==> src/rtl/instr_inv_scheduler_pkg.sv <==
// rtl/instr_inv_scheduler_pkg.sv - shared types and helpers for the instruction invalidation scheduler
package instr_inv_scheduler_pkg;

   localparam int ADDR_W              = 30;
   localparam int MIN_INV_QUEUE_DEPTH = 2;

   typedef struct packed {
      logic [ADDR_W-1:0] addr;
   } inv_entry_t;

   // Coalescing tag: the word address with the within-line word offset masked off
   function automatic logic [ADDR_W-1:0] inv_line_bits(input logic [ADDR_W-1:0] addr,
                                                       input int unsigned       line_w);
      logic [ADDR_W-1:0] mask;
      mask = ~(ADDR_W'(line_w) - ADDR_W'(1));
      return addr & mask;
   endfunction

endpackage

==> src/rtl/instr_inv_scheduler_if.sv <==
// rtl/instr_inv_scheduler_if.sv - valid/ready invalidation channel carrying a word address
interface instr_inv_scheduler_if;
   import instr_inv_scheduler_pkg::*;

   logic              valid;
   logic [ADDR_W-1:0] addr;
   logic              ready;

   modport master (output valid, output addr, input ready);
   modport slave  (input valid, input addr, output ready);

endinterface

==> src/rtl/instr_inv_fifo.sv <==
// rtl/instr_inv_fifo.sv - circular invalidation queue with head and last-written entry views
module instr_inv_fifo
   import instr_inv_scheduler_pkg::*;
#(
   parameter int unsigned DEPTH = 4
) (
   input  logic       clk,
   input  logic       rst,
   input  logic       push,
   input  inv_entry_t push_entry,
   input  logic       pop,
   output inv_entry_t head,
   output inv_entry_t last,
   output logic       full,
   output logic       empty,
   output logic       single,
   output logic       empty_next
);

   localparam int unsigned AW = $clog2(DEPTH);
   localparam int unsigned PW = AW + 1;

   logic [PW-1:0] wptr_q, rptr_q;
   logic [PW-1:0] occ, occ_next;
   logic [AW-1:0] last_idx;
   inv_entry_t    mem [DEPTH];

   always_ff @(posedge clk or negedge rst) begin
      if (!rst) begin
         wptr_q <= '0;
         rptr_q <= '0;
      end else begin
         if (push) wptr_q <= wptr_q + PW'(1);
         if (pop)  rptr_q <= rptr_q + PW'(1);
      end
   end

   always_ff @(posedge clk) begin
      if (push) mem[wptr_q[AW-1:0]] <= push_entry;
   end

   assign occ        = wptr_q - rptr_q;
   assign occ_next   = occ + PW'(push) - PW'(pop);
   assign full       = (wptr_q[AW] != rptr_q[AW]) && (wptr_q[AW-1:0] == rptr_q[AW-1:0]);
   assign empty      = (wptr_q == rptr_q);
   assign single     = (occ == PW'(1));
   assign empty_next = (occ_next == '0);

   // While non-empty, the entry just behind wptr is the youngest one still stored
   assign last_idx   = wptr_q[AW-1:0] - AW'(1);
   assign head       = mem[rptr_q[AW-1:0]];
   assign last       = mem[last_idx];

endmodule

==> src/rtl/instr_inv_scheduler.sv <==
// rtl/instr_inv_scheduler.sv - queues store-raised instruction invalidations and replays them to icache and predictor
module instr_inv_scheduler
   import instr_inv_scheduler_pkg::*;
#(
   parameter int unsigned DEPTH          = 4,
   parameter int unsigned LINE_W         = 4,
   parameter bit          INCLUDE_BP_INV = 1'b1
) (
   input  logic                  clk,
   input  logic                  rst,
   instr_inv_scheduler_if.slave  inv,
   instr_inv_scheduler_if.master icache_inv,
   instr_inv_scheduler_if.master bp_inv,
   input  logic                  fence_req,
   output logic                  fence_ack,
   output logic                  empty
);

   if (DEPTH < MIN_INV_QUEUE_DEPTH || (DEPTH & (DEPTH - 1)) != 0) begin : g_bad_depth
      $error("instr_inv_scheduler: DEPTH must be a power of 2 and at least 2");
   end

   inv_entry_t push_entry, head, last;
   logic       full, empty_q, single, empty_next;
   logic       push_acc, coalesce, write, pop;
   logic       ic_done_q, bp_done_q, bp_done;
   logic       ic_hs, bp_hs, head_touched;
   logic       fence_pending_q, fence_ack_q, pending_now;

   instr_inv_fifo #(.DEPTH(DEPTH)) u_fifo (
      .clk        (clk),
      .rst        (rst),
      .push       (write),
      .push_entry (push_entry),
      .pop        (pop),
      .head       (head),
      .last       (last),
      .full       (full),
      .empty      (empty_q),
      .single     (single),
      .empty_next (empty_next)
   );

   assign bp_done = INCLUDE_BP_INV ? bp_done_q : 1'b1;

   assign icache_inv.valid = !empty_q && !ic_done_q;
   assign icache_inv.addr  = head.addr;
   assign bp_inv.valid     = !empty_q && !bp_done;
   assign bp_inv.addr      = head.addr;
   assign inv.ready        = !full;

   assign ic_hs = icache_inv.valid && icache_inv.ready;
   assign bp_hs = bp_inv.valid && bp_inv.ready;
   assign pop   = !empty_q && (ic_done_q || ic_hs) && (bp_done || bp_hs);

   // A single stored entry is also the head; once any sink has taken it, merging would lose coverage
   assign head_touched = ic_done_q || ic_hs || bp_done_q || bp_hs || pop;

   assign push_entry = '{addr: inv.addr};
   assign push_acc   = inv.valid && !full;
   assign coalesce   = push_acc && !empty_q && !(single && head_touched) &&
                       (inv_line_bits(inv.addr, LINE_W) == inv_line_bits(last.addr, LINE_W));
   assign write      = push_acc && !coalesce;

   always_ff @(posedge clk or negedge rst) begin
      if (!rst) begin
         ic_done_q <= 1'b0;
         bp_done_q <= 1'b0;
      end else if (pop) begin
         ic_done_q <= 1'b0;
         bp_done_q <= 1'b0;
      end else begin
         ic_done_q <= ic_done_q || ic_hs;
         bp_done_q <= bp_done_q || bp_hs;
      end
   end

   // The ack looks at occupancy after this cycle's push/pop, so it lands with the empty flag
   assign pending_now = fence_pending_q || fence_req;

   always_ff @(posedge clk or negedge rst) begin
      if (!rst) begin
         fence_pending_q <= 1'b0;
         fence_ack_q     <= 1'b0;
      end else begin
         fence_ack_q     <= pending_now && empty_next;
         fence_pending_q <= pending_now && !empty_next;
      end
   end

   assign fence_ack = fence_ack_q;
   assign empty     = empty_q;

endmodule

==> src/flat_wrapper.sv <==
// flat-port wrapper written by rule: the top's interface ports become plain ports
module instr_inv_scheduler_flat import instr_inv_scheduler_pkg::*;
#(
   parameter int unsigned DEPTH          = 4,
   parameter int unsigned LINE_W         = 4,
   parameter bit          INCLUDE_BP_INV = 1'b1
)
  (clk, rst, fence_req, fence_ack, empty, inv_valid, inv_addr, inv_ready, icache_inv_valid, icache_inv_addr, icache_inv_ready, bp_inv_valid, bp_inv_addr, bp_inv_ready);
  instr_inv_scheduler_if inv_i ();
  instr_inv_scheduler_if icache_inv_i ();
  instr_inv_scheduler_if bp_inv_i ();
  input  logic clk;
  input  logic rst;
  input  logic fence_req;
  output logic fence_ack;
  output logic empty;
  input wire logic [$bits(inv_i.valid)-1:0] inv_valid;
  input wire logic [$bits(inv_i.addr)-1:0] inv_addr;
  output wire logic [$bits(inv_i.ready)-1:0] inv_ready;
  output wire logic [$bits(icache_inv_i.valid)-1:0] icache_inv_valid;
  output wire logic [$bits(icache_inv_i.addr)-1:0] icache_inv_addr;
  input wire logic [$bits(icache_inv_i.ready)-1:0] icache_inv_ready;
  output wire logic [$bits(bp_inv_i.valid)-1:0] bp_inv_valid;
  output wire logic [$bits(bp_inv_i.addr)-1:0] bp_inv_addr;
  input wire logic [$bits(bp_inv_i.ready)-1:0] bp_inv_ready;
  assign inv_i.valid = inv_valid;
  assign inv_i.addr = inv_addr;
  assign inv_ready = inv_i.ready;
  assign icache_inv_valid = icache_inv_i.valid;
  assign icache_inv_addr = icache_inv_i.addr;
  assign icache_inv_i.ready = icache_inv_ready;
  assign bp_inv_valid = bp_inv_i.valid;
  assign bp_inv_addr = bp_inv_i.addr;
  assign bp_inv_i.ready = bp_inv_ready;
  instr_inv_scheduler #(.DEPTH(DEPTH), .LINE_W(LINE_W), .INCLUDE_BP_INV(INCLUDE_BP_INV)) u_core (.clk(clk), .rst(rst), .inv(inv_i), .icache_inv(icache_inv_i), .bp_inv(bp_inv_i), .fence_req(fence_req), .fence_ack(fence_ack), .empty(empty));
endmodule
==> config.mk <==
export PLATFORM = ihp-sg13g2
export DESIGN_NAME = instr_inv_scheduler_flat
export DESIGN_NICKNAME = d
export VERILOG_FILES = /design/src/rtl/instr_inv_scheduler_pkg.sv /design/src/rtl/instr_inv_scheduler_if.sv /design/src/rtl/instr_inv_fifo.sv /design/src/rtl/instr_inv_scheduler.sv /design/src/flat_wrapper.sv
export SDC_FILE = /design/constraint.sdc
export NUM_CORES = 1
export LEC_CHECK = 0
export BUFFER_PORTS_ARGS = -buffer_cell sg13g2_buf_2
export CAP_MARGIN = 20
export CORE_MARGIN = 20
export CORE_UTILIZATION = 40
export DETAILED_ROUTE_END_ITERATION = 8
export PLACE_DENSITY = 0.62
export SETUP_SLACK_MARGIN = 0.5
export SLEW_MARGIN = 20
export SYNTH_ARGS = -nofsm -noshare
export SYNTH_HDL_FRONTEND = slang
export SYNTH_SLANG_ARGS = --single-unit
==> constraint.sdc <==
create_clock -name clk -period 1.65 [get_ports clk]
set_input_delay 0.0825 -clock clk [delete_from_list [all_inputs] [get_ports clk]]
set_output_delay 0.0825 -clock clk [all_outputs]
set_load 0.01 [all_outputs]
==> results of run 1 <==
==> timing repair <==
action / CTS / global route
setup buffers: 23 / 10
pin swaps: 78 / 71
setup endpoints to repair: 194 / 194
gates resized for setup: 128 / 30
endpoints found under the hold margin: 29 / 0
hold buffers: 19 / 0
==> through the flow <==
step,util [%],cells,instance area [sq um],TNS [ns],power (W)
2_1_floorplan,-,1249,18990,0,0.01287
3_3_place_gp,48.24,1495,21180,-52.03,0.01643
3_5_place_dp,48.24,1495,21180,-53.65,0.01654
4_1_cts,55.26,1588,24260,-37.18,0.02139
5_1_grt,56.10,1598,24630,-52.96,0.02261
6_report,56.10,1598,24630,-39.96,0.02150
==> worst min-delay path by stage <==
stage | startpoint | slack (ns) | end | cells past startpoint
after floorplan | rst | 0.18 | u_core.bp_done$_DFF_PN0_ | 0
after global placement | icache_inv_ready | 0.28 | u_core.ic_done_q$_DFF_PN0_ | 3
after detailed placement | bp_inv_ready | 0.29 | u_core.bp_done$_DFF_PN0_ | 3
after CTS | inv_addr[7] | 0.0003 | u_core.u_fifo.mem[0][7]$_DFFE_PP_ | 4
after global routing | inv_addr[26] | 0.004 | u_core.u_fifo.mem[2][26]$_DFFE_PP_ | 4
final | inv_addr[6] | 0.02 | u_core.u_fifo.mem[3][6]$_DFFE_PP_ | 4
==> flip-flops by register name, indices dropped and copies added (netlist names) <==
name	cells
u_core.ic_done_q	1
u_core.u_fifo.mem	120
u_core.fence_pending_q	1
u_core.fence_ack	1
u_core.u_fifo.rptr_q	3
u_core.u_fifo.wptr_q	3
u_core.bp_done	1
==> logic make-up after synthesis <==
kind of cell | count (synthesis) | share of synthesized area, %
AO/OA/AOI/OAI | 264 | 13.46
XOR/XNOR | 29 | 2.353
buffers and inverters | 181 | 10.60
flip-flops | 130 | 35.60
multiplexers | 69 | 12.80
other | 1 | 0.04057
AND/OR/NAND/NOR | 456 | 25.14
==> worst min-delay path, cell delays in order <==
cell,delay (ns)
buf_2,0.08
and3_1,0.08
o21ai_1,0.04
nand3_1,0.06
==> layer usage <==
metal   GRT usage (%)  share of wire [%]
Metal5              0              0.029
Metal4        0.09014                4.7
Metal3          16.57                 46
Metal2          23.67                 50
==> power by group through the flow <==
stage / Sequential, W / Combinational [W] / Clock, W
global route: 0.00719 / 0.0111 / 0.00431
floorplan: 0.00689 / 0.00599 / 0
detailed placement: 0.00706 / 0.00948 / 0
global placement: 0.00704 / 0.00940 / 0
finish: 0.00707 / 0.0103 / 0.00414
CTS: 0.00704 / 0.0102 / 0.00414
==> cell type report <==
cell class,instances,share of cell area [%]
timing repair buffer,463,24.88
clock buffer,49,6.106
multi-input combinational,818,39.19
inverter,16,0.3536
clock inverter,2,0.04420
tie,120,3.536
sequential,130,25.88
==> cell usage in the layout (no fill, tap or decap), drive strengths merged, types with 2 or more instances in the layout <==
master,n
nor2b,5
xor2,12
nor2,14
nor3,36
dfrbpq,130
o21ai,248
buf,493
nand2b,5
a22oi,3
nand3,258
nand2,12
or2,10
a21oi,11
xnor2,17
and3,92
mux4,52
a21o,2
tiehi,120
dlygate4sd3,19
or4,2
nor4,6
mux2,17
inv,18
and2,2
nand4,12
==> flow_summary.toml, run 1 <==
[grt]
grt_antenna_before_repair = 0
grt_usage_pct = 9.908
grt_overflow = 0
grt_pass1_vias = 10153
grt_pass1_wl_mm = 72.07
grt_max_degree = 17

[synthesis]
synth_warnings = 1
synth_area_leaders = "dfrbpq_1 (36%), nand3_1 (13%), o21ai_1 (13%), mux4_1 (11%), and3_1 (6.5%)"
synth_seq_area_share_pct = 35.60
syn_area_sq_mm = 0.01789
synth-seq-cells = 130
syn_inst = 1130
synth_common_cells = "nand3_1 (258), o21ai_1 (248), dfrbpq_1 (130), and3_1 (92), buf_1 (91)"
synth_top_area_cell = "dfrbpq_1"
synth_flop_cell = "dfrbpq_1"
yosysTopAreaCellShare_pct = 35.60
synth_cell_types = 31
postSynthAreaPerCell_sq_um = 15.83
synth_most_common_cell = "nand3_1"

[worst_setup_path]
rr_startpoint = "u_core.u_fifo.wptr_q[1]$_DFFE_PN0P_"
crit_path_max_incr_delay_ns = 0.23
critPathLaunchType = "flip-flop"
crit_start = "u_core.u_fifo.wptr_q[1]$_DFFE_PN0P_"
r2r-end = "u_core.u_fifo.mem[2][22]$_DFFE_PP_"
rr_worst_depth = 16
path_buf_inv = 9
end_kind = "flip-flop"
required_ns = 1.90
worstPathArrival_ns = 2.27
cp.depth = 16
r2r_slack_ns = -0.37
worstSetupPathType = "reg -> reg"
crit_chain = "buf_8 -> buf_2 -> buf_8 -> buf_2 -> mux4_1 -> xor2_1 -> nor4_2 -> nand4_1 -> buf_1 -> nor2_2 -> buf_2 -> buf_8 -> buf_16 -> buf_8 -> nand3_1 -> nand3_1"
cp-endpoint = "u_core.u_fifo.mem[2][22]$_DFFE_PP_"
crit_family = "buffers and inverters"
critPathSlowestCell = "mux4_1"
cpMostUsedCell = "buf_8"
critPathMaxFanout = 8

[final_layout]
fin_nets = 1634
seqCellArea_sq_mm = 0.006376
diodes = 0
multi_input_area_sq_mm = 0.009654
drive_above_1_share_pct = 21.09
fillCellCount = 2385
area_growth_pct = 37.70

[power]
peakVddDrop_v = 0.01479
power_density_mw_per_mm2 = 872.9
p_seq_share_pct = 32.9
total_leakage_power_nw = 1416
p_clk_share_pct = 19.2
p_int_w = 0.01437
switchingPower_w = 0.007127
comb_power_share_pct = 47.9
switching_share_pct = 33.14

[drt]
drt-metal2-wl_mm = 23.85
wl_per_cell_microns = 30.03
dr_wl_metal3_mm = 21.87
final_antenna_net_count = 0
drc = 0
via_per_inst = 6.376
wl_mm = 47.99
firstDrtPassIters = 5
vias = 10189
wl_metal4_mm = 2.255
drt_iter0_markers = 692

[cts]
cts_buffer_depth = 3
cts_buffers = 49
clock_sinks = 130
cts_tree = "built"
clk_pin_slew_worst_paths_ns = 0.03
worstSkewPairLatency_ns = 0.37
htreeDepth = 5
cts-root-buf = "buf_8"

[place]
gp_congestion = 0.5052
dp_hpwl_mm = 36.15
portBuffers = 100
place_ws_ns = -0.4741

[floorplanning]
row_count = 55
die_h_microns = 251.5
ios = 101
die_area_sq_mm = 0.06324
start_util_pct = 40.74
fp.dieW_microns = 251.5
tapCellCount = 0
design.core.area_sq_mm = 0.04391

[timing]
max_freq_ghz = 0.4948
layout_setup_ws_ns = -0.3710
hold_ws_ns = 0.01515
finalClockSkew_ns = 0.006143
rsz0062_at_grt = "yes"
worstMarginPinSlew_ns = 0.3446
relSlewSlack_pct = 86.26
setup_viol = 125
hold_viol_final = 0
drv_fanout = 1
finalCritPeriodShare_pct = 122.5
period_needed_ns = 2.021
drv_slew = 0

[status]
outcome = "finished, violations left"
violations = "max-fanout violations, negative setup slack"

[worst_hold_path]
hold_class = "in -> reg"

[run]
drv_cap = 0
(Power assumes the default switching activity.)
==> inputs of run 2 (changes only) <==
--- a/config.mk
+++ b/config.mk
@@ -5,12 +5,13 @@
 export SDC_FILE = /design/constraint.sdc
 export NUM_CORES = 1
 export LEC_CHECK = 0
+export ABC_AREA = 1
 export BUFFER_PORTS_ARGS = -buffer_cell sg13g2_buf_2
 export CAP_MARGIN = 20
 export CORE_MARGIN = 20
 export CORE_UTILIZATION = 40
 export DETAILED_ROUTE_END_ITERATION = 8
-export PLACE_DENSITY = 0.62
+export PLACE_DENSITY = 0.63
 export SETUP_SLACK_MARGIN = 0.5
 export SLEW_MARGIN = 20
 export SYNTH_ARGS = -nofsm -noshare
==> run 2 against run 1 <==
Effect of this change:
- the run still ends with max-fanout violations, negative setup slack unresolved
- worst setup slack improved by 0.11 ns
- count of clock-buffer cells in the layout grew 1
- via count is 27% lower
- combinational power about the same
- critical path depth grew 2
- global-route usage is 1.4 points lower
- critical endpoint is now u_core.u_fifo.mem[1][29]$_DFFE_PP_
- largest power group unchanged
- highest routed layer unchanged
==> flow_summary.toml, run 2 <==
[status]
outcome = "finished, violations left"
violations = "max-fanout violations, negative setup slack"

[synthesis]
synth_common_cells = "o21ai_1 (144), nand2_1 (131), dfrbpq_1 (130), inv_1 (111), nand2_2 (85)"
synth_flop_cell = "dfrbpq_1"
syn_inst = 986
synth_area_leaders = "dfrbpq_1 (43%), o21ai_1 (8.8%), buf_16 (8.2%), nand2_1 (6.4%), nand2_2 (6.2%)"
postSynthAreaPerCell_sq_um = 15.14
synth_warnings = 1
synth_top_area_cell = "dfrbpq_1"
synth_most_common_cell = "o21ai_1"
synth_cell_types = 27
synth-seq-cells = 130
yosysTopAreaCellShare_pct = 42.66
synth_seq_area_share_pct = 42.66
syn_area_sq_mm = 0.01493

[timing]
finalCritPeriodShare_pct = 115.8
period_needed_ns = 1.911
drv_slew = 0
worstMarginPinSlew_ns = 0.2621
max_freq_ghz = 0.5232
finalSetupTns_ns = -24.94
finalClockSkew_ns = 0.006494
drv_fanout = 1
layout_setup_ws_ns = -0.2613
setup_viol = 125
rsz0062_at_grt = "yes"
relSlewSlack_pct = 89.55
hold_viol_final = 0

[power]
peakVddDrop_v = 0.02441
power_density_mw_per_mm2 = 1045
total_leakage_power_nw = 1183

[worst_setup_path]
crit_start = "u_core.u_fifo.wptr_q[1]$_DFFE_PN0P_"
r2r_slack_ns = -0.26
critPathSlowestCell = "dfrbpq_2"
critPathLaunchType = "flip-flop"
crit_chain = "buf_2 -> nand2_2 -> buf_4 -> o21ai_1 -> buf_1 -> nor3_1 -> nor2_1 -> nand3_1 -> nor2_2 -> nand2_1 -> nor2_2 -> nand2_2 -> nand2_2 -> nor2_2 -> buf_8 -> buf_8 -> buf_8 -> o21ai_1"
worstPathArrival_ns = 2.15
critPathMaxFanout = 8
crit_family = "simple AND/OR/NAND/NOR gates"
worstSetupPathType = "reg -> reg"
crit_path_max_incr_delay_ns = 0.23
end_kind = "flip-flop"
path_buf_inv = 6
rr_startpoint = "u_core.u_fifo.wptr_q[1]$_DFFE_PN0P_"
required_ns = 1.89

[cts]
clock_sinks = 130
cts-root-buf = "buf_8"
htreeDepth = 5
worstSkewPairLatency_ns = 0.37
cts_buffer_depth = 3
cts_tree = "built"
clk_pin_slew_worst_paths_ns = 0.03
cts_buffers = 49

[drt]
final_antenna_net_count = 0
drt_iter0_markers = 354
firstDrtPassIters = 5
vias = 7392
via_per_inst = 5.388
wl_mm = 35.03
drc = 0
wl_per_cell_microns = 25.53

[floorplanning]
ios = 101
tapCellCount = 0
die_h_microns = 233.2
row_count = 50
die_area_sq_mm = 0.05438
design.core.area_sq_mm = 0.03647
start_util_pct = 40.94
fp.dieW_microns = 233.2

[final_layout]
final_cell_mix = "o21ai_1 (144), dfrbpq_1 (127), nand2_2 (121)"
drive_above_1_share_pct = 35.28
fin_util_pct = 57.35
area_growth_pct = 40.11
diodes = 0
largest_register_ffs = 120
fin_nets = 1407
fin_area_sq_mm = 0.02092
final_common_cell = "o21ai_1"

[grt]
grt_overflow = 0
grt_antenna_before_repair = 0
grt_pass1_wl_mm = 52.63
grt_pass1_vias = 7421
grt_max_degree = 17
grt_usage_pct = 8.493

[place]
portBuffers = 100
gp_congestion = 0.5242
dp_hpwl_mm = 25.46
place_ws_ns = -0.2843
post_dp_cell_area_sq_mm = 0.01668

[worst_hold_path]
hold_class = "in -> reg"
min_from = "icache_inv_ready"

[run]
drv_cap = 0
[run 2: final cells by class]
type,instances,area (sq um)
clock buffers,50,1511
fillers,1943,15550
inverters,114,676.8
clock inverters,2,10.89
repair buffers,302,5142
multi-input cells,654,6330
tie cells,120,870.9
flip-flops and latches,130,6374
[run 2: final timing paths]
check                                                      endpoint  cells past startpoint
worst min-delay path                     u_core.ic_done_q$_DFF_PN0_                      5
min in group asynchronous       u_core.u_fifo.rptr_q[1]$_DFFE_PN0P_                      2
worst max-delay path             u_core.u_fifo.mem[1][29]$_DFFE_PP_                     18
max in group asynchronous       u_core.u_fifo.wptr_q[2]$_DFFE_PN0P_                      3
worst max register to register   u_core.u_fifo.mem[1][29]$_DFFE_PP_                     18
worst min register to register  u_core.u_fifo.wptr_q[2]$_DFFE_PN0P_                      1
[run 2: routing by layer]
metal   part of all wire, %  vias up  GRT usage, %  wire length, microns
Metal1                    -     3910             -                     -
Metal4                  2.6        2             0                   925
Metal3                   46      163         14.26                 16170
Metal5                0.057        -             0                    20
Metal2                   51     3317         20.34                 17920
[run 2: where the power goes]
part,internal [W],switching (W)
registers,0.00641,0.000741
clock network,0.00288,0.00123
logic,0.00545,0.00514
total,0.0147,0.00711
[run 2: kinds of logic after synthesis]
logic type / Yosys count / synth area share, %
DFF: 130 / 42.66
xor gates and xnor gates: 26 / 2.528
buffers and inverters: 201 / 16.31
AOI/OAI and AO/OA: 260 / 16.85
other: 1 / 0.04862
and+or+nand+nor: 368 / 21.60
[run 2: repair_timing]
item / in CTS / in global routing
endpoints found under the hold margin: 123 / 0
gates resized for setup: 174 / 40
pin swaps: 29 / 21
setup buffers: 23 / 3
hold buffers: 37 / 0
setup endpoints to repair: 194 / 193
[run 2: per-stage QoR]
stage                     std cells  total power (W)  hold slack (ns)
after global routing           1372          0.02302          0.06668
after floorplan                1105          0.01262           0.1752
final                          1372          0.02185          0.08256
after CTS                      1369          0.02113        -0.003787
after detailed placement       1257          0.01525           0.2540
after global placement         1257          0.01511           0.2548
[run 2: worst reg2reg max path, delay by kind of cell (launching register included)]
family / cells / stage delay [ns]
simple gates: 10 / 0.73
compound gates: 2 / 0.23
buf+inv: 6 / 0.59
flops: 1 / 0.23
==> inputs of run 3 (changes only) <==
--- a/config.mk
+++ b/config.mk
@@ -10,10 +10,13 @@
 export CAP_MARGIN = 20
 export CORE_MARGIN = 20
 export CORE_UTILIZATION = 40
+export CTS_BUF_LIST = sg13g2_buf_4
 export DETAILED_ROUTE_END_ITERATION = 8
-export PLACE_DENSITY = 0.63
+export MAX_ROUTING_LAYER = Metal4
+export PLACE_DENSITY = 0.64
 export SETUP_SLACK_MARGIN = 0.5
 export SLEW_MARGIN = 20
 export SYNTH_ARGS = -nofsm -noshare
 export SYNTH_HDL_FRONTEND = slang
+export SYNTH_HIERARCHICAL = 1
 export SYNTH_SLANG_ARGS = --single-unit
==> run 3 against run 2 <==
Effect of this change:
- the flow still finishes with violations (max-fanout violations, negative setup slack)
- largest power group unchanged
- synthesized cell count shrank 6.3%
- critical endpoint is now u_core/fence_ack$_DFF_PN0_
- cell area shrank 6.5%
- clock power shrank 52%
- sequential power shrank 0.8%
- first-iteration DRC count grew 12%
- synthesized area shrank 13%
==> flow_summary.toml, run 3 <==
[cts]
clk_pin_slew_worst_paths_ns = 0.04
clock_sinks = 130
cts_tree = "built"
htreeDepth = 5
cts-root-buf = "buf_4"
cts_buffers = 49
cts_buffer_depth = 3
worstSkewPairLatency_ns = 0.40

[drt]
firstDrtPassIters = 4
dr_wl_metal3_mm = 14.28
vias = 7177
final_antenna_net_count = 0
drc = 0
wl_metal4_mm = 1.116
wl_mm = 32.79
via_per_inst = 5.521
drt-metal2-wl_mm = 17.39
drt_iter0_markers = 398
wl_per_cell_microns = 25.22

[grt]
grt_antenna_before_repair = 0
grt_usage_pct = 12.13
grt_overflow = 0
grt_pass1_vias = 7283
grt_pass1_wl_mm = 48.95
grt_max_degree = 17

[timing]
finalSetupTns_ns = -26.89
worstMarginPinSlew_ns = 0.2247
relSlewSlack_pct = 91.04
setup_viol = 125
drv_fanout = 1
finalCritPeriodShare_pct = 117.6
period_needed_ns = 1.940
hold_viol_final = 0
hold_ws_ns = 0.05487
finalClockSkew_ns = 0.01386
drv_slew = 0
rsz0062_at_grt = "yes"
layout_setup_ws_ns = -0.2896
max_freq_ghz = 0.5156

[worst_setup_path]
worstPathArrival_ns = 2.21
critPathMaxFanout = 6
crit_chain = "buf_1 -> nor2_2 -> buf_8 -> buf_8 -> a22oi_1 -> nand2_2 -> nand2_2 -> nand2_2 -> nor2_2 -> nor2b_2 -> nand2_2 -> nor3_2 -> nor2b_2 -> inv_4 -> nand2_2 -> a21oi_2 -> nand3_1 -> a21oi_2 -> inv_1 -> a21oi_1"
critPathLaunchType = "flip-flop"
rr_worst_depth = 20
path_buf_inv = 5
cpMostUsedCell = "nand2_2"
rr_startpoint = "u_core/u_fifo/wptr_q[1]$_DFFE_PN0P_"
required_ns = 1.92
crit_path_max_incr_delay_ns = 0.22
end_kind = "flip-flop"
worstSetupPathType = "reg -> reg"
r2r_slack_ns = -0.29
cp.depth = 20
critPathSlowestCell = "dfrbpq_2"
r2r-end = "u_core/fence_ack$_DFF_PN0_"
crit_family = "simple AND/OR/NAND/NOR gates"

[floorplanning]
die_h_microns = 220.6
ios = 101
fp.dieW_microns = 220.6
tapCellCount = 0
start_util_pct = 40.78
row_count = 47
die_area_sq_mm = 0.04864
design.core.area_sq_mm = 0.03198

[final_layout]
diodes = 0
final_cell_mix = "dfrbpq_1 (126), nand2_1 (120), tiehi (120)"
fin_util_pct = 61.18
final_common_cell = "dfrbpq_1"
drive_above_1_share_pct = 35.77
area_growth_pct = 50.03
fin_nets = 1335
largest_register_ffs = 120

[synthesis]
syn_inst = 924
synth_warnings = 5
syn_area_sq_mm = 0.01304
postSynthAreaPerCell_sq_um = 14.11

[power]
total_leakage_power_nw = 961.0
peakVddDrop_v = 0.02189
power_density_mw_per_mm2 = 985.2
power_w = 0.01928

[run]
drv_cap = 0

[place]
portBuffers = 100
gp_congestion = 0.6389
dp_hpwl_mm = 23.20
place_ws_ns = -0.3740

[status]
violations = "max-fanout violations, negative setup slack"
outcome = "finished, violations left"

[worst_hold_path]
hold_class = "in -> reg"
whs_path_depth = 5
min_to = "u_core/ic_done_q$_DFF_PN0_"
min_from = "icache_inv_ready"
## run 3: where the power goes
part	switching, W	internal (W)
clock	0.000891	0.00109
sequential	0.000758	0.00634
combinational	0.00484	0.00537
## run 3: worst max-delay path by stage
stage / to / slack [ns] / startpoint
floorplan: u_core/fence_ack$_DFF_PN0_ / -0.09 / u_core/u_fifo/wptr_q[0]$_DFFE_PN0P_
global placement: u_core/u_fifo/mem[0][11]$_DFFE_PP_ / -0.32 / u_core/u_fifo/wptr_q[1]$_DFFE_PN0P_
detailed placement: u_core/u_fifo/mem[3][5]$_DFFE_PP_ / -0.37 / u_core/u_fifo/wptr_q[0]$_DFFE_PN0P_
CTS: u_core/fence_ack$_DFF_PN0_ / -0.21 / u_core/u_fifo/wptr_q[1]$_DFFE_PN0P_
global route: u_core/fence_ack$_DFF_PN0_ / -0.41 / u_core/u_fifo/wptr_q[1]$_DFFE_PN0P_
finish: u_core/fence_ack$_DFF_PN0_ / -0.29 / u_core/u_fifo/wptr_q[1]$_DFFE_PN0P_
## run 3: layout make-up
class,instances,area [sq um]
Fill cell,1619,12410
Sequential cell,130,6376
Multi-Input combinational cell,609,6013
Timing Repair Buffer,294,4997
Tie cell,120,870.9
Clock buffer,49,711.2
Inverter,95,580.6
Clock inverter,3,16.33
## run 3: routing by layer
layer   share of wire, %  up-vias  GRT usage, %
Metal4               3.4        0             0
Metal5                 0        -             -
Metal3                44      207         14.07
Metal1                 -     3739             -
Metal2                53     3231         21.76
## run 3: repair_timing
action                     in CTS  in global routing
pin swaps                      34                 33
hold buffers                   32                  0
hold endpoints to repair      127                  0
setup endpoints to repair     194                194
setup buffers                  18                 11
cloned                          0                  0
resized for setup             236                123
## run 3: worst min-delay path, cell delays in order
cell and delay, ns:
buf_2 0.06, a21oi_2 0.08, buf_2 0.09, buf_1 0.07, nor2_1 0.03
## run 3: through the flow
stage          cells  cell area, sq um
4_1_cts         1289             18560
5_1_grt         1300             19560
3_5_place_dp    1187             15550
2_1_floorplan   1043             14290
6_report        1300             19560
3_3_place_gp    1187             15550
